$ cat src/rtl/lcu_cmd_queue_if.sv
// Command handshake between lcu_cmd_queue (producer) and the executor (consumer).
interface lcu_cmd_queue_if #(
    parameter int W    = 23,
    parameter int TAGW = 8
);
    logic            cmd_valid;
    logic            cmd_ready;
    logic [W-1:0]    cmd_data;
    logic [TAGW-1:0] cmd_tag;

    modport master (
        output cmd_valid,
        output cmd_data,
        output cmd_tag,
        input  cmd_ready
    );

    modport slave (
        input  cmd_valid,
        input  cmd_data,
        input  cmd_tag,
        output cmd_ready
    );
endinterface

$ cat src/rtl/lcu_cmd_queue.sv
// Queues each new non-zero lcu control word with a sequence tag; show-ahead
// valid/ready drain, sticky overflow and saturating drop statistics.
module lcu_cmd_queue #(
    parameter int DEPTH = 8,
    parameter int W     = 23,
    parameter int TAGW  = 8
) (
    input  logic                   clk,
    input  logic                   rst,
    input  logic                   clr,
    input  logic [W-1:0]           y_vec,
    lcu_cmd_queue_if.master        cmd,
    output logic [$clog2(DEPTH):0] level,
    output logic                   overflow,
    output logic [7:0]             drop_count
);
    localparam int AW = $clog2(DEPTH);
    localparam int LW = AW + 1;
    localparam logic [LW-1:0] FULL_LVL = LW'(DEPTH);

    logic [W-1:0]      prev;
    logic [AW-1:0]     wr_ptr;
    logic [AW-1:0]     rd_ptr;
    logic [TAGW-1:0]   tag_ctr;
    logic [TAGW+W-1:0] mem [DEPTH];
    logic [TAGW+W-1:0] head;

    logic          push_req;
    logic          full;
    logic          empty;
    logic          pop;
    logic          push_ok;
    logic          drop;
    logic [LW-1:0] level_nxt;

    always_comb begin
        push_req = (y_vec != '0) && (y_vec != prev);
        full     = (level == FULL_LVL);
        empty    = (level == '0);
        pop      = !empty && cmd.cmd_ready;
        // A full queue still accepts when the head leaves on the same edge.
        push_ok  = push_req && (!full || pop);
        drop     = push_req && full && !pop;
        case ({push_ok, pop})
            2'b10:   level_nxt = level + 1'b1;
            2'b01:   level_nxt = level - 1'b1;
            default: level_nxt = level;
        endcase
    end

    always_ff @(posedge clk or negedge rst) begin
        if (!rst) begin
            prev       <= '0;
            wr_ptr     <= '0;
            rd_ptr     <= '0;
            tag_ctr    <= '0;
            level      <= '0;
            overflow   <= 1'b0;
            drop_count <= '0;
        end else if (clr) begin
            prev       <= '0;
            wr_ptr     <= '0;
            rd_ptr     <= '0;
            tag_ctr    <= '0;
            level      <= '0;
            overflow   <= 1'b0;
            drop_count <= '0;
        end else begin
            prev  <= y_vec;
            level <= level_nxt;
            if (push_ok) begin
                wr_ptr  <= wr_ptr + 1'b1;
                tag_ctr <= tag_ctr + 1'b1;
            end
            if (pop) begin
                rd_ptr <= rd_ptr + 1'b1;
            end
            if (drop) begin
                overflow <= 1'b1;
                if (drop_count != '1) begin
                    drop_count <= drop_count + 1'b1;
                end
            end
        end
    end

    // Storage carries no reset; entries are only visible while level is non-zero.
    always_ff @(posedge clk) begin
        if (rst && !clr && push_ok) begin
            mem[wr_ptr] <= {tag_ctr, y_vec};
        end
    end

    always_comb begin
        head          = mem[rd_ptr];
        cmd.cmd_valid = !empty;
        cmd.cmd_data  = empty ? '0 : head[W-1:0];
        cmd.cmd_tag   = empty ? '0 : head[TAGW+W-1:W];
    end
endmodule
$ cat src/flat_wrapper.sv
// flat-port wrapper written by rule: the top's interface ports become plain ports
module lcu_cmd_queue_flat 
#(
    parameter int DEPTH = 8,
    parameter int W     = 23,
    parameter int TAGW  = 8
)
  (clk, rst, clr, y_vec, level, overflow, drop_count, cmd_cmd_valid, cmd_cmd_data, cmd_cmd_tag, cmd_cmd_ready);
  lcu_cmd_queue_if #(.W(W), .TAGW(TAGW)) cmd_i ();
  input  logic clk;
  input  logic rst;
  input  logic clr;
  input  logic [W-1:0] y_vec;
  output logic [$clog2(DEPTH):0] level;
  output logic overflow;
  output logic [7:0] drop_count;
  output wire logic [$bits(cmd_i.cmd_valid)-1:0] cmd_cmd_valid;
  output wire logic [$bits(cmd_i.cmd_data)-1:0] cmd_cmd_data;
  output wire logic [$bits(cmd_i.cmd_tag)-1:0] cmd_cmd_tag;
  input wire logic [$bits(cmd_i.cmd_ready)-1:0] cmd_cmd_ready;
  assign cmd_cmd_valid = cmd_i.cmd_valid;
  assign cmd_cmd_data = cmd_i.cmd_data;
  assign cmd_cmd_tag = cmd_i.cmd_tag;
  assign cmd_i.cmd_ready = cmd_cmd_ready;
  lcu_cmd_queue #(.DEPTH(DEPTH), .W(W), .TAGW(TAGW)) u_core (.clk(clk), .rst(rst), .clr(clr), .y_vec(y_vec), .cmd(cmd_i), .level(level), .overflow(overflow), .drop_count(drop_count));
endmodule
$ cat config.mk
export PLATFORM = ihp-sg13g2
export DESIGN_NAME = lcu_cmd_queue_flat
export DESIGN_NICKNAME = d
export VERILOG_FILES = /design/src/rtl/lcu_cmd_queue_if.sv /design/src/rtl/lcu_cmd_queue.sv /design/src/flat_wrapper.sv
export SDC_FILE = /design/constraint.sdc
export NUM_CORES = 1
export LEC_CHECK = 0
export BUFFER_PORTS_ARGS = -buffer_cell sg13g2_buf_2
export CORE_AREA = 18 18 200 383
export CTS_CLUSTER_DIAMETER = 100
export DETAILED_ROUTE_END_ITERATION = 10
export DIE_AREA = 0 0 218 401
export PLACE_DENSITY = 0.68
export RECOVER_POWER = 100
export SYNTH_ARGS = -nofsm -noshare
export SYNTH_HDL_FRONTEND = slang
export SYNTH_SLANG_ARGS = --single-unit
$ cat constraint.sdc
create_clock -name clk -period 1.9 [get_ports clk]
set_input_delay 0.095 -clock clk [delete_from_list [all_inputs] [get_ports clk]]
set_output_delay 0.095 -clock clk [all_outputs]
set_load 0.03 [all_outputs]
==> reports/qor.yml, run 1 <==
grt:
  globalRoute.totalOverflow: 0
  antenna_found_initial: 0
  grt_pass1_wl_um: 70100
  grt_max_degree: 9
  grt_usage_pct: 6.91
  grt_pass1_vias: 9561
placement:
  dp_hpwl_um: 34200
  port_buffers: 71
  place_area_um2: 28100
  place.gp.congestion: 0.524
  dp_slack_ns: 0.0954
  dp.cells: 1373
run:
  cap_violations: 0
timing:
  setup-violations-final: 0
  finClkSkew_ns: 0.00501
  drv_slew: 0
  hold_viol: 0
  fin_crit_ns: 1.82
  clock.fmax_mhz: 548
  rsz0062_at_grt: "no"
  worst_pin_slew_ns: 0.311
  finalSetupTns_ns: 0
  drv_fanout: 0
  finalCritPeriodShare_pct: 96.0
  maxSlewHeadroom_pct: 87.6
  fin_ws_ns: 0.0767
pwr:
  max-vdd-ir-drop_v: 0.00526
  powerDensity_nw_per_um2: 572
  leakage_uw: 2.43
layout:
  final_cells: 1428
  diodes: 0
  nNetsFinal: 1454
  drive_above_1_share_pct: 8.75
  syn_to_final_growth_pct: 17.0
  stdcell_area_um2: 30400
setup_path:
  crit_path_end_kind: "flip-flop"
  cp-start-kind: "input port"
  crit_fanout: 7
  critPathKind: "input port to flip-flop"
  worst_ep_arrival_time_ns: 1.96
  crit_required_ns: 2.04
floorplanning:
  coreArea_um2: 65800
  die-area_um2: 87400
  die_h_um: 401
  io_pins: 72
  rows: 96
  chipWidth_um: 218
  tap_cells: 0
  start_util_pct: 39.4
hold_path:
  hold_path_class: "input port to flip-flop"
logic_synthesis:
  synth_seq_cells: 298
  synthDistinctLibCells: 35
  synth.area.top_cells: "dfrbpq_1 56%, mux2_1 18%, mux4_1 9.1%, buf_8 2.2%, a21oi_1 1.5%"
  syn_avg_cell_area_um2: 25.4
  netlist_top_cells_count: "298 x dfrbpq_1, 257 x mux2_1, 62 x mux4_1"
  synthFlopType: "dfrbpq_1"
  synth_top_area_cell: "dfrbpq_1"
  netlist_instances: 1023
  syn_area_um2: 25900
  yosysMostFrequentCell: "dfrbpq_1"
  yosys_warnings: 1
  seq_area_frac_synth_pct: 56.3
  netlist.area_leader.share_pct: 56.3
drt:
  wl_um: 45300
  wl_metal3_um: 20100
  wl_metal2_um: 24800
  dr_wl_metal4_um: 442
  ant_nets: 0
  vias_per_cell: 6.03
  drtIter0Drc: 291
  avgRoutedWirePerCell_um: 31.7
  drcViolationCount: 0
  drt_first_pass_iters: 6
  num_vias: 8604
clock_tree:
  cts_sinks: 298
  cts_root_buf: "buf_16"
  clkTransAtPathRegs_ns: 0.02
  cts_buffers: 47
  clkLatencyLatePin_ns: 0.27
  clockBufferDepth: 3
  tritoncts: "done"
  cts_setup_buffers: 0
  h-tree-depth: 3
run_status:
  status: "finished clean"
## stage by stage
step | power [uW] | hold WS, ns | util (%)
final | 17400 | 0.0263 | 46.1
after detailed placement | 11700 | 0.282 | 42.7
after floorplan | 11300 | 0.192 | -
after global placement | 11700 | 0.277 | 42.7
after CTS | 17500 | 0.00292 | 46.2
after global routing | 17800 | 0.00352 | 46.1
## worst max-delay path, stage by stage
cell           delay, ns
dlygate4sd3_1       0.35
buf_2               0.10
xnor2_1             0.09
nand4_1             0.19
nor4_2              0.22
a22oi_1             0.26
nand4_1             0.15
buf_1               0.27
mux2_1              0.23
## cell type report
| type | count | area, um2 |
|---|---|---|
| Timing Repair Buffer | 216 | 1820 |
| Sequential cell | 298 | 14600 |
| Inverter | 10 | 54.4 |
| Tie cell | 248 | 1800 |
| Multi-Input combinational cell | 606 | 9830 |
| Fill cell | 3627 | 35500 |
| Clock buffer | 50 | 2270 |
## state kept, by name, summed over array words and instances (netlist names)
register	count
u_core.drop_count	8
u_core.level	4
u_core.mem	248
u_core.overflow	1
u_core.prev	23
u_core.rd_ptr	3
u_core.tag_ctr	8
u_core.wr_ptr	3
## cells in the final DEF, fill, tap and decap left out, drive strengths merged, types with 7 or more instances in the layout
cell type / instances
nor4: 8
nor3: 8
buf: 261
nor2b: 35
and2: 12
nand4: 15
dfrbpq: 298
nand3: 14
a21o: 7
nand2b: 37
inv: 10
mux4: 62
mux2: 257
a21oi: 44
tiehi: 248
xnor2: 23
nand2: 38
nor2: 23
## where the power goes
| group | switching, uW | internal [uW] |
|---|---|---|
| Combinational | 733 | 1010 |
| Sequential | 315 | 9610 |
| Clock | 1880 | 3830 |
## logic make-up (layout without fill, tap and decap cells)
group	count (synthesis)	in the layout	share of synthesized area [%]
and+or+nand+nor	200	200	6.97
AOI/OAI and AO/OA	58	58	2.15
DFF	298	298	56.3
buffers and inverters	118	276	5.88
other	1	248	0.0280
muxes	319	319	27.1
xor gates and xnor gates	29	29	1.62
## final timing paths
path	startpoint	endpoint	slack [ns]	cells past startpoint
hold reg to reg	u_core.overflow	u_core.overflow	0.30	2
hold / removal	y_vec[16]	u_core.prev[16]	0.03	2
setup reg to reg	u_core.prev[5]	u_core.mem[7][21]	0.13	7
min in group asynchronous	rst	u_core.drop_count[4]	0.15	1
setup / recovery	y_vec[12]	u_core.mem[7][21]	0.08	9
max in group asynchronous	rst	u_core.tag_ctr[6]	0.96	4
## timing repair
item                                    CTS  global route
endpoints found under the setup margin    0            19
gates resized for setup                   0             2
hold buffers                              5             0
hold endpoints to repair                  5             0
## routing by layer
layer / part of all wire (%) / GRT usage, %
Metal2: 55 / 17.5
Metal3: 44 / 10.9
Metal4: 0.98 / 0
Metal5: 0 / 0
(Power assumes the default switching activity.)
==> run 2: changes to the inputs <==
--- a/config.mk
+++ b/config.mk
@@ -5,6 +5,7 @@
 export SDC_FILE = /design/constraint.sdc
 export NUM_CORES = 1
 export LEC_CHECK = 0
+export ABC_AREA = 1
 export BUFFER_PORTS_ARGS = -buffer_cell sg13g2_buf_2
 export CORE_AREA = 18 18 200 383
 export CTS_CLUSTER_DIAMETER = 100
==> run 2 against run 1 <==
Die area is the same. First-iteration DRC count grew 68%. Sequential power is essentially flat. Critical path type unchanged.
==> reports/qor.yml, run 2 <==
setup_path:
  cp-start-kind: "input port"  # unchanged
  crit_required_ns: 2.02  # was 2.04 ns
  crit_chain: "dlygate4sd3_1 > buf_2 > xnor2_1 > nand2_1 > nor2_1 > nand2_1 > nor2_1 > nand2_2 > nand2_2 > nor2b_2 > nand3_1 > nor2_2 > nand2_2 > buf_1 > buf_4 > buf_4 > o21ai_1"  # was dlygate4sd3_1 > buf_2 > xnor2_1 > nand4_1 > nor4_2 > a22oi_1 > nand4_1 > buf_1 > mux2_1
  worst-r2r-setup-slack_ns: 0.19  # was 0.13 ns
  crit_path_end_kind: "flip-flop"  # unchanged
  critPathKind: "input port to flip-flop"  # unchanged
  worst_ep_arrival_time_ns: 1.97  # was 1.96 ns
  crit_slowest_cell: "dlygate4sd3_1"  # unchanged
  crit_fanout: 8  # was 7
  cpMostUsedCell: "nand2_2"  # was nand4_1
  max_stage_delay_ns: 0.36  # was 0.35 ns
pwr:
  clkPwrFrac_pct: 30.3  # was 32.9%
  power_switching_uw: 4120  # was 2930 uW
  switching_share_pct: 21.8  # was 16.9%
  p_seq_share_pct: 53.2  # was 57.1%
  leakage_uw: 2.36  # was 2.43 uW
  finalPower_uw: 18900  # was 17400 uW
  max-vdd-ir-drop_v: 0.0144  # was 0.00526 V
  power.internal_uw: 14700  # was 14400 uW
  powerDensity_nw_per_um2: 609  # was 572 nW/um2
  comb_power_share_pct: 16.5  # was 10.0%
clock_tree:
  cts_root_buf: "buf_16"  # unchanged
  clkLatencyLatePin_ns: 0.27  # about the same
  clockBufferDepth: 3  # unchanged
  tritoncts: "done"  # unchanged
  clkTransAtPathRegs_ns: 0.02  # about the same
  cts_sinks: 298  # unchanged
  cts_buffers: 47  # unchanged
  h-tree-depth: 3  # unchanged
layout:
  final_util_pct: 47.1  # was 46.1%
  layout_common_cells: "299 x nand2_1, 298 x dfrbpq_1, 259 x o21ai_1, 248 x tiehi, 177 x buf_1"  # was 298 x dfrbpq_1, 257 x mux2_1, 248 x tiehi, 143 x buf_1
  reg_top3: "u_core.mem x248, u_core.prev x23"  # unchanged
  final_common_cell: "nand2_1"  # was dfrbpq_1
  largest_register_ffs: 248  # unchanged
  fillers: 3817  # was 3627
  syn_to_final_growth_pct: 19.0  # was 17.0%
  diodes: 0  # unchanged
  nNetsFinal: 2037  # was 1454
  final_cells: 2011  # was 1428
  largest-register: "u_core.mem"  # unchanged
  drive_above_1_share_pct: 9.35  # was 8.75%
logic_synthesis:
  yosys_warnings: 1  # unchanged
  yosysMostFrequentCell: "nand2_1"  # was dfrbpq_1
  netlist.area_leader.share_pct: 56.1  # was 56.3%
  synthDistinctLibCells: 26  # was 35
  netlist_top_cells_count: "299 x nand2_1, 298 x dfrbpq_1, 259 x o21ai_1"  # was 298 x dfrbpq_1, 257 x mux2_1, 62 x mux4_1
  seq_area_frac_synth_pct: 56.1  # was 56.3%
  syn_area_um2: 26000  # was 25900 um2
  syn_avg_cell_area_um2: 17.1  # was 25.4 um2
  synth_top_area_cell: "dfrbpq_1"  # unchanged
  synth_seq_cells: 298  # unchanged
  synthFlopType: "dfrbpq_1"  # unchanged
  netlist_instances: 1519  # was 1023
  synth.area.top_cells: "dfrbpq_1 56%, o21ai_1 9.0%, nand2_1 8.3%, buf_8 4.8%, nand3_1 4.6%"  # was dfrbpq_1 56%, mux2_1 18%, mux4_1 9.1%, buf_8 2.2%, a21oi_1 1.5%
placement:
  dp_hpwl_um: 37700  # was 34200 um
  dp_slack_ns: 0.174  # was 0.0954 ns
  place.gp.congestion: 0.506  # was 0.524
  port_buffers: 71  # unchanged
  dp.cells: 1932  # was 1373
timing:
  maxSlewHeadroom_pct: 87.0  # was 87.6%
  finalCritPeriodShare_pct: 97.3  # was 96.0%
  fin_ws_ns: 0.0515  # was 0.0767 ns
  clock.fmax_mhz: 541  # was 548 MHz
  drv_fanout: 0  # unchanged
  hold_viol: 0  # unchanged
  setup-violations-final: 0  # unchanged
  finClkSkew_ns: 0.00529  # was 0.00501 ns
  worst_pin_slew_ns: 0.325  # was 0.311 ns
  finalSetupTns_ns: 0  # unchanged
  drv_slew: 0  # unchanged
  fin_crit_ns: 1.85  # was 1.82 ns
grt:
  globalRoute.totalOverflow: 0  # unchanged
  grt_usage_pct: 7.70  # was 6.91%
  grt_pass1_vias: 11600  # was 9561
  antenna_found_initial: 0  # unchanged
  grt_max_degree: 9  # unchanged
  grt_pass1_wl_um: 78700  # was 70100 um
floorplanning:
  rows: 96  # unchanged
  die-area_um2: 87400  # unchanged
  coreArea_um2: 65800  # unchanged
  die_h_um: 401  # unchanged
  chipWidth_um: 218  # unchanged
  start_util_pct: 39.5  # was 39.4%
  io_pins: 72  # unchanged
  tap_cells: 0  # unchanged
drt:
  drt_first_pass_iters: 4  # was 6
  avgRoutedWirePerCell_um: 25.2  # was 31.7 um
  drtIter0Drc: 488  # was 291
  vias_per_cell: 5.70  # was 6.03
  wl_um: 50800  # was 45300 um
  num_vias: 11500  # was 8604
  drcViolationCount: 0  # unchanged
  ant_nets: 0  # unchanged
run:
  cap_violations: 0  # unchanged
hold_path:
  hold_path_class: "input port to flip-flop"  # unchanged
run_status:
  status: "finished clean"  # unchanged
-- run 2: cells by family after synthesis --
family / Yosys count / share of synthesized area, %
compound gates: 338 / 12.1
xor+xnor: 24 / 1.34
buf+inv: 166 / 8.23
flops: 298 / 56.1
other cells: 1 / 0.0279
simple gates: 692 / 22.3
-- run 2: critical path, delay by kind of cell --
family | cells | cell delay (ns)
and+or+nand+nor | 10 | 0.81
xor gates and xnor gates | 1 | 0.15
AOI/OAI and AO/OA | 1 | 0.11
buffers and inverters | 5 | 0.79
-- run 2: final timing paths --
path | startpoint | endpoint | depth (start not counted)
max | y_vec[16] | u_core.mem[0][6] | 17
min | y_vec[18] | u_core.prev[18] | 3
max reg2reg | u_core.prev[16] | u_core.mem[0][6] | 15
min reg2reg | u_core.mem[1][20] | u_core.mem[1][20] | 2
max in group asynchronous | rst | u_core.drop_count[0] | 5
min in group asynchronous | rst | u_core.tag_ctr[7] | 2
-- run 2: repair_timing --
action / 4_1_cts / 5_1_grt
pin swaps: 0 / 5
endpoints found under the setup margin: 1 / 118
resized for setup: 1 / 23
endpoints found under the hold margin: 18 / 0
hold buffers: 18 / 0
setup buffers: 0 / 11
-- run 2: routing by layer --
metal / global-route usage (%) / wire [um]
Metal2: 18.8 / 26200
Metal3: 12.6 / 23100
Metal4: 0 / 1400
Metal5: 0 / 0
-- run 2: power by group through the flow --
stage / Clock, uW / Combinational [uW] / Sequential (uW)
4_1_cts: 5760 / 3130 / 10000
2_1_floorplan: 0 / 2070 / 10000
6_report: 5720 / 3110 / 10000
3_3_place_gp: 0 / 3030 / 10100
3_5_place_dp: 0 / 3080 / 10100
5_1_grt: 5980 / 3470 / 10100
-- run 2: stage by stage --
step | instance area [um2] | hold slack [ns]
2_1_floorplan | 27800 | 0.192
3_3_place_gp | 28300 | 0.267
3_5_place_dp | 28300 | 0.270
4_1_cts | 30900 | 0.00263
5_1_grt | 31000 | 0.00615
6_report | 31000 | 0.0264
-- run 2: final cells by class --
type	instances	area, um2	area share, %
timing repair buffer	302	2690	8.68
clock buffer	50	2270	7.32
sequential	298	14600	47.1
multi-input combinational	1054	9290	30.0
tie	248	1800	5.81
inverter	59	348	1.12
==> run 3: changes to the inputs <==
--- a/config.mk
+++ b/config.mk
@@ -11,6 +11,7 @@
 export CTS_CLUSTER_DIAMETER = 100
 export DETAILED_ROUTE_END_ITERATION = 10
 export DIE_AREA = 0 0 218 401
+export GPL_TIMING_DRIVEN = 0
 export PLACE_DENSITY = 0.68
 export RECOVER_POWER = 100
 export SYNTH_ARGS = -nofsm -noshare
==> run 3 against run 2 <==
Combinational power increased by 15%. First-iteration DRC count increased by 110%. Setup slack improved by 0.061 ns. Largest power group unchanged. Highest routed layer is now Metal5.
==> reports/qor.yml, run 3 (synthesized netlist as in run 2, its figures left out) <==
run_status:
  status: "finished clean"  # unchanged
clock_tree:
  clockBufferDepth: 3  # unchanged
  cts_buffers: 47  # unchanged
  tritoncts: "done"  # unchanged
  clkLatencyLatePin_ns: 0.27  # about the same
  h-tree-depth: 3  # unchanged
  clkTransAtPathRegs_ns: 0.03  # was 0.02 ns
  cts_sinks: 298  # unchanged
  cts_root_buf: "buf_16"  # unchanged
pwr:
  leakage_uw: 2.31  # was 2.36 uW
  finalPower_uw: 19400  # was 18900 uW
  power_switching_uw: 4550  # was 4120 uW
  clkPwrFrac_pct: 29.8  # was 30.3%
  p_seq_share_pct: 51.7  # was 53.2%
  switching_share_pct: 23.4  # was 21.8%
  comb_power_share_pct: 18.5  # was 16.5%
  powerDensity_nw_per_um2: 610  # was 609 nW/um2
  power.internal_uw: 14900  # was 14700 uW
  max-vdd-ir-drop_v: 0.00628  # was 0.0144 V
timing:
  maxSlewHeadroom_pct: 85.3  # was 87.0%
  worst_pin_slew_ns: 0.368  # was 0.325 ns
  setup-violations-final: 0  # unchanged
  rsz0062_at_grt: "no"
  finClkSkew_ns: 0.00804  # was 0.00529 ns
  fin_crit_ns: 1.79  # was 1.85 ns
  clock.fmax_mhz: 560  # was 541 MHz
  finalSetupTns_ns: 0  # unchanged
  hold_viol: 0  # unchanged
  drv_fanout: 0  # unchanged
  drv_slew: 0  # unchanged
  fin_ws_ns: 0.113  # was 0.0515 ns
  finalCritPeriodShare_pct: 94.1  # was 97.3%
layout:
  largest-register: "u_core.mem"  # unchanged
  final_common_cell: "nand2_1"  # unchanged
  diodes: 0  # unchanged
  layout_common_cells: "300 x nand2_1, 298 x dfrbpq_1, 259 x o21ai_1, 248 x tiehi, 136 x buf_2"  # was 299 x nand2_1, 298 x dfrbpq_1, 259 x o21ai_1, 248 x tiehi, 177 x buf_1
  drive_above_1_share_pct: 13.9  # was 9.35%
  syn_to_final_growth_pct: 22.1  # was 19.0%
  reg_top3: "u_core.mem x248, u_core.prev x23"  # unchanged
  largest_register_ffs: 248  # unchanged
  nNetsFinal: 2047  # was 2037
  final_util_pct: 48.3  # was 47.1%
  final_cells: 2021  # was 2011
  fillers: 3853  # was 3817
placement:
  dp_hpwl_um: 54800  # was 37700 um
  dp_slack_ns: -0.321  # was 0.174 ns
  dp.cells: 1971  # was 1932
  place.gp.congestion: 0.506  # about the same
  port_buffers: 71  # unchanged
grt:
  globalRoute.totalOverflow: 0  # unchanged
  grt_pass1_wl_um: 101000  # was 78700 um
  antenna_found_initial: 0  # unchanged
  grt_usage_pct: 10.7  # was 7.70%
  grt_busiest_layer: "Metal2"  # unchanged
  grt_pass1_vias: 12500  # was 11.6k
  use_metal3_pct: 16.9  # was 12.6%
  grt_use_metal4_pct: 0.988  # was 0%
  metal2_usage_pct: 25.8  # was 18.8%
  grt_max_degree: 9  # unchanged
drt:
  num_vias: 12600  # was 11.5k
  vias_per_cell: 6.26  # was 5.70
  ant_nets: 0  # unchanged
  avgRoutedWirePerCell_um: 35.1  # was 25.2 um
  drtIter0Drc: 1035  # was 488
  drt_first_pass_iters: 5  # was 4
  wl_um: 70900  # was 50800 um
  drcViolationCount: 0  # unchanged
setup_path:
  worst-r2r-setup-slack_ns: 0.12  # was 0.19 ns
  crit_start: "u_core.rd_ptr[0]"  # was y_vec[16]
  cpMostUsedCell: "buf_4"  # was nand2_2
  crit_end: "cmd_cmd_data[22]"  # was u_core.mem[0][6]
  crit_fanout: 8  # unchanged
  max_stage_delay_ns: 0.20  # was 0.36 ns
  cp-start-kind: "flip-flop"  # was input port
  crit_chain: "buf_1 > buf_4 > inv_1 > buf_4 > buf_4 > buf_4 > nand2b_1 > nand3_1 > nand3_1 > and3_1 > buf_2"  # was dlygate4sd3_1 > buf_2 > xnor2_1 > nand2_1 > nor2_1 > nand2_1 > nor2_1 > nand2_2 > nand2_2 > nor2b_2 > nand3_1 > nor2_2 > nand2_2 > buf_1 > buf_4 > buf_4 > o21ai_1
  crit_slowest_cell: "dfrbpq_1"  # was dlygate4sd3_1
  worst_ep_arrival_time_ns: 1.69  # was 1.97 ns
  crit_required_ns: 1.80  # was 2.02 ns
  ff2ff_path_depth: 16  # was 15
  r2r_end: "u_core.mem[5][5]"  # was u_core.mem[0][6]
  reg2reg_from: "u_core.prev[16]"  # unchanged
  critPathKind: "flip-flop to output port"  # was input port to flip-flop
  crit_path_end_kind: "output port"  # was flip-flop
hold_path:
  hold_path_class: "input port to flip-flop"  # unchanged
floorplanning:
  start_util_pct: 39.5  # unchanged
  die-area_um2: 87400  # unchanged
  chipWidth_um: 218  # unchanged
  rows: 96  # unchanged
  io_pins: 72  # unchanged
  tap_cells: 0  # unchanged
  coreArea_um2: 65800  # unchanged
  die_h_um: 401  # unchanged
run:
  cap_violations: 0  # unchanged
run 3: cell count changes in the layout (fill, tap and decap cells not counted), sizes merged:
| cell | change |
|---|---|
| buf | +28 |
| dlygate4sd3 | -18 |
run 3: how the worst min path moves through the flow:
stage,startpoint,endpoint,slack (ns),cells after the start
final,y_vec[1],u_core.mem[1][1],0.04,3
after global routing,y_vec[0],u_core.mem[1][0],0.02,3
after CTS,y_vec[0],u_core.mem[1][0],0.01,3
after detailed placement,u_core.mem[1][15],u_core.mem[1][15],0.28,2
after global placement,u_core.mem[1][21],u_core.mem[1][21],0.27,2
after floorplan,rst,u_core.drop_count[0],0.19,0
run 3: layout make-up:
cell class              count  area, um2  area share (%)
plain buffers             107       1600            5.02
repair buffers            205       1900            5.98
clock buffers              50       2270            7.13
tie cells                 248       1800            5.66
inverters                  59        352            1.11
multi-input cells        1054       9280            29.2
flip-flops and latches    298      14600            45.9
run 3: what timing repair did:
item / CTS / global route
endpoints found under the hold margin: 0 / 0
hold buffers: 0 / 0
setup endpoints to repair: 65 / 227
resized for setup: 44 / 93
setup buffers: 0 / 0
pin swaps: 1 / 6
run 3: metrics by stage:
stage,hold WS (ns),area (um2)
3_3_place_gp,0.273,28500
2_1_floorplan,0.192,27800
4_1_cts,0.0116,31800
3_5_place_dp,0.277,29400
5_1_grt,0.0172,31800
6_report,0.0415,31800
run 3: metal layers:
| metal | up-vias | share of wire (%) | wire [um] |
|---|---|---|---|
| Metal3 | 558 | 45 | 31800 |
| Metal1 | 6070 | - | - |
| Metal5 | - | 0.31 | 217 |
| Metal2 | 6006 | 47 | 33300 |
| Metal4 | 15 | 7.9 | 5600 |
run 3: power groups by stage:
stage          Combinational (uW)  Clock (uW)  Sequential, uW
2_1_floorplan                2070           0           10000
3_3_place_gp                 3200           0           10100
3_5_place_dp                 3420           0           10100
4_1_cts                      3500        5770           10000
5_1_grt                      3910        5970           10100
6_report                     3590        5790           10000
run 3: critical path, delay by kind of cell (launching register included):
| kind | cells | cell delay (ns) |
|---|---|---|
| flops | 1 | 0.20 |
| simple gates | 4 | 0.43 |
| buf+inv | 7 | 0.77 |
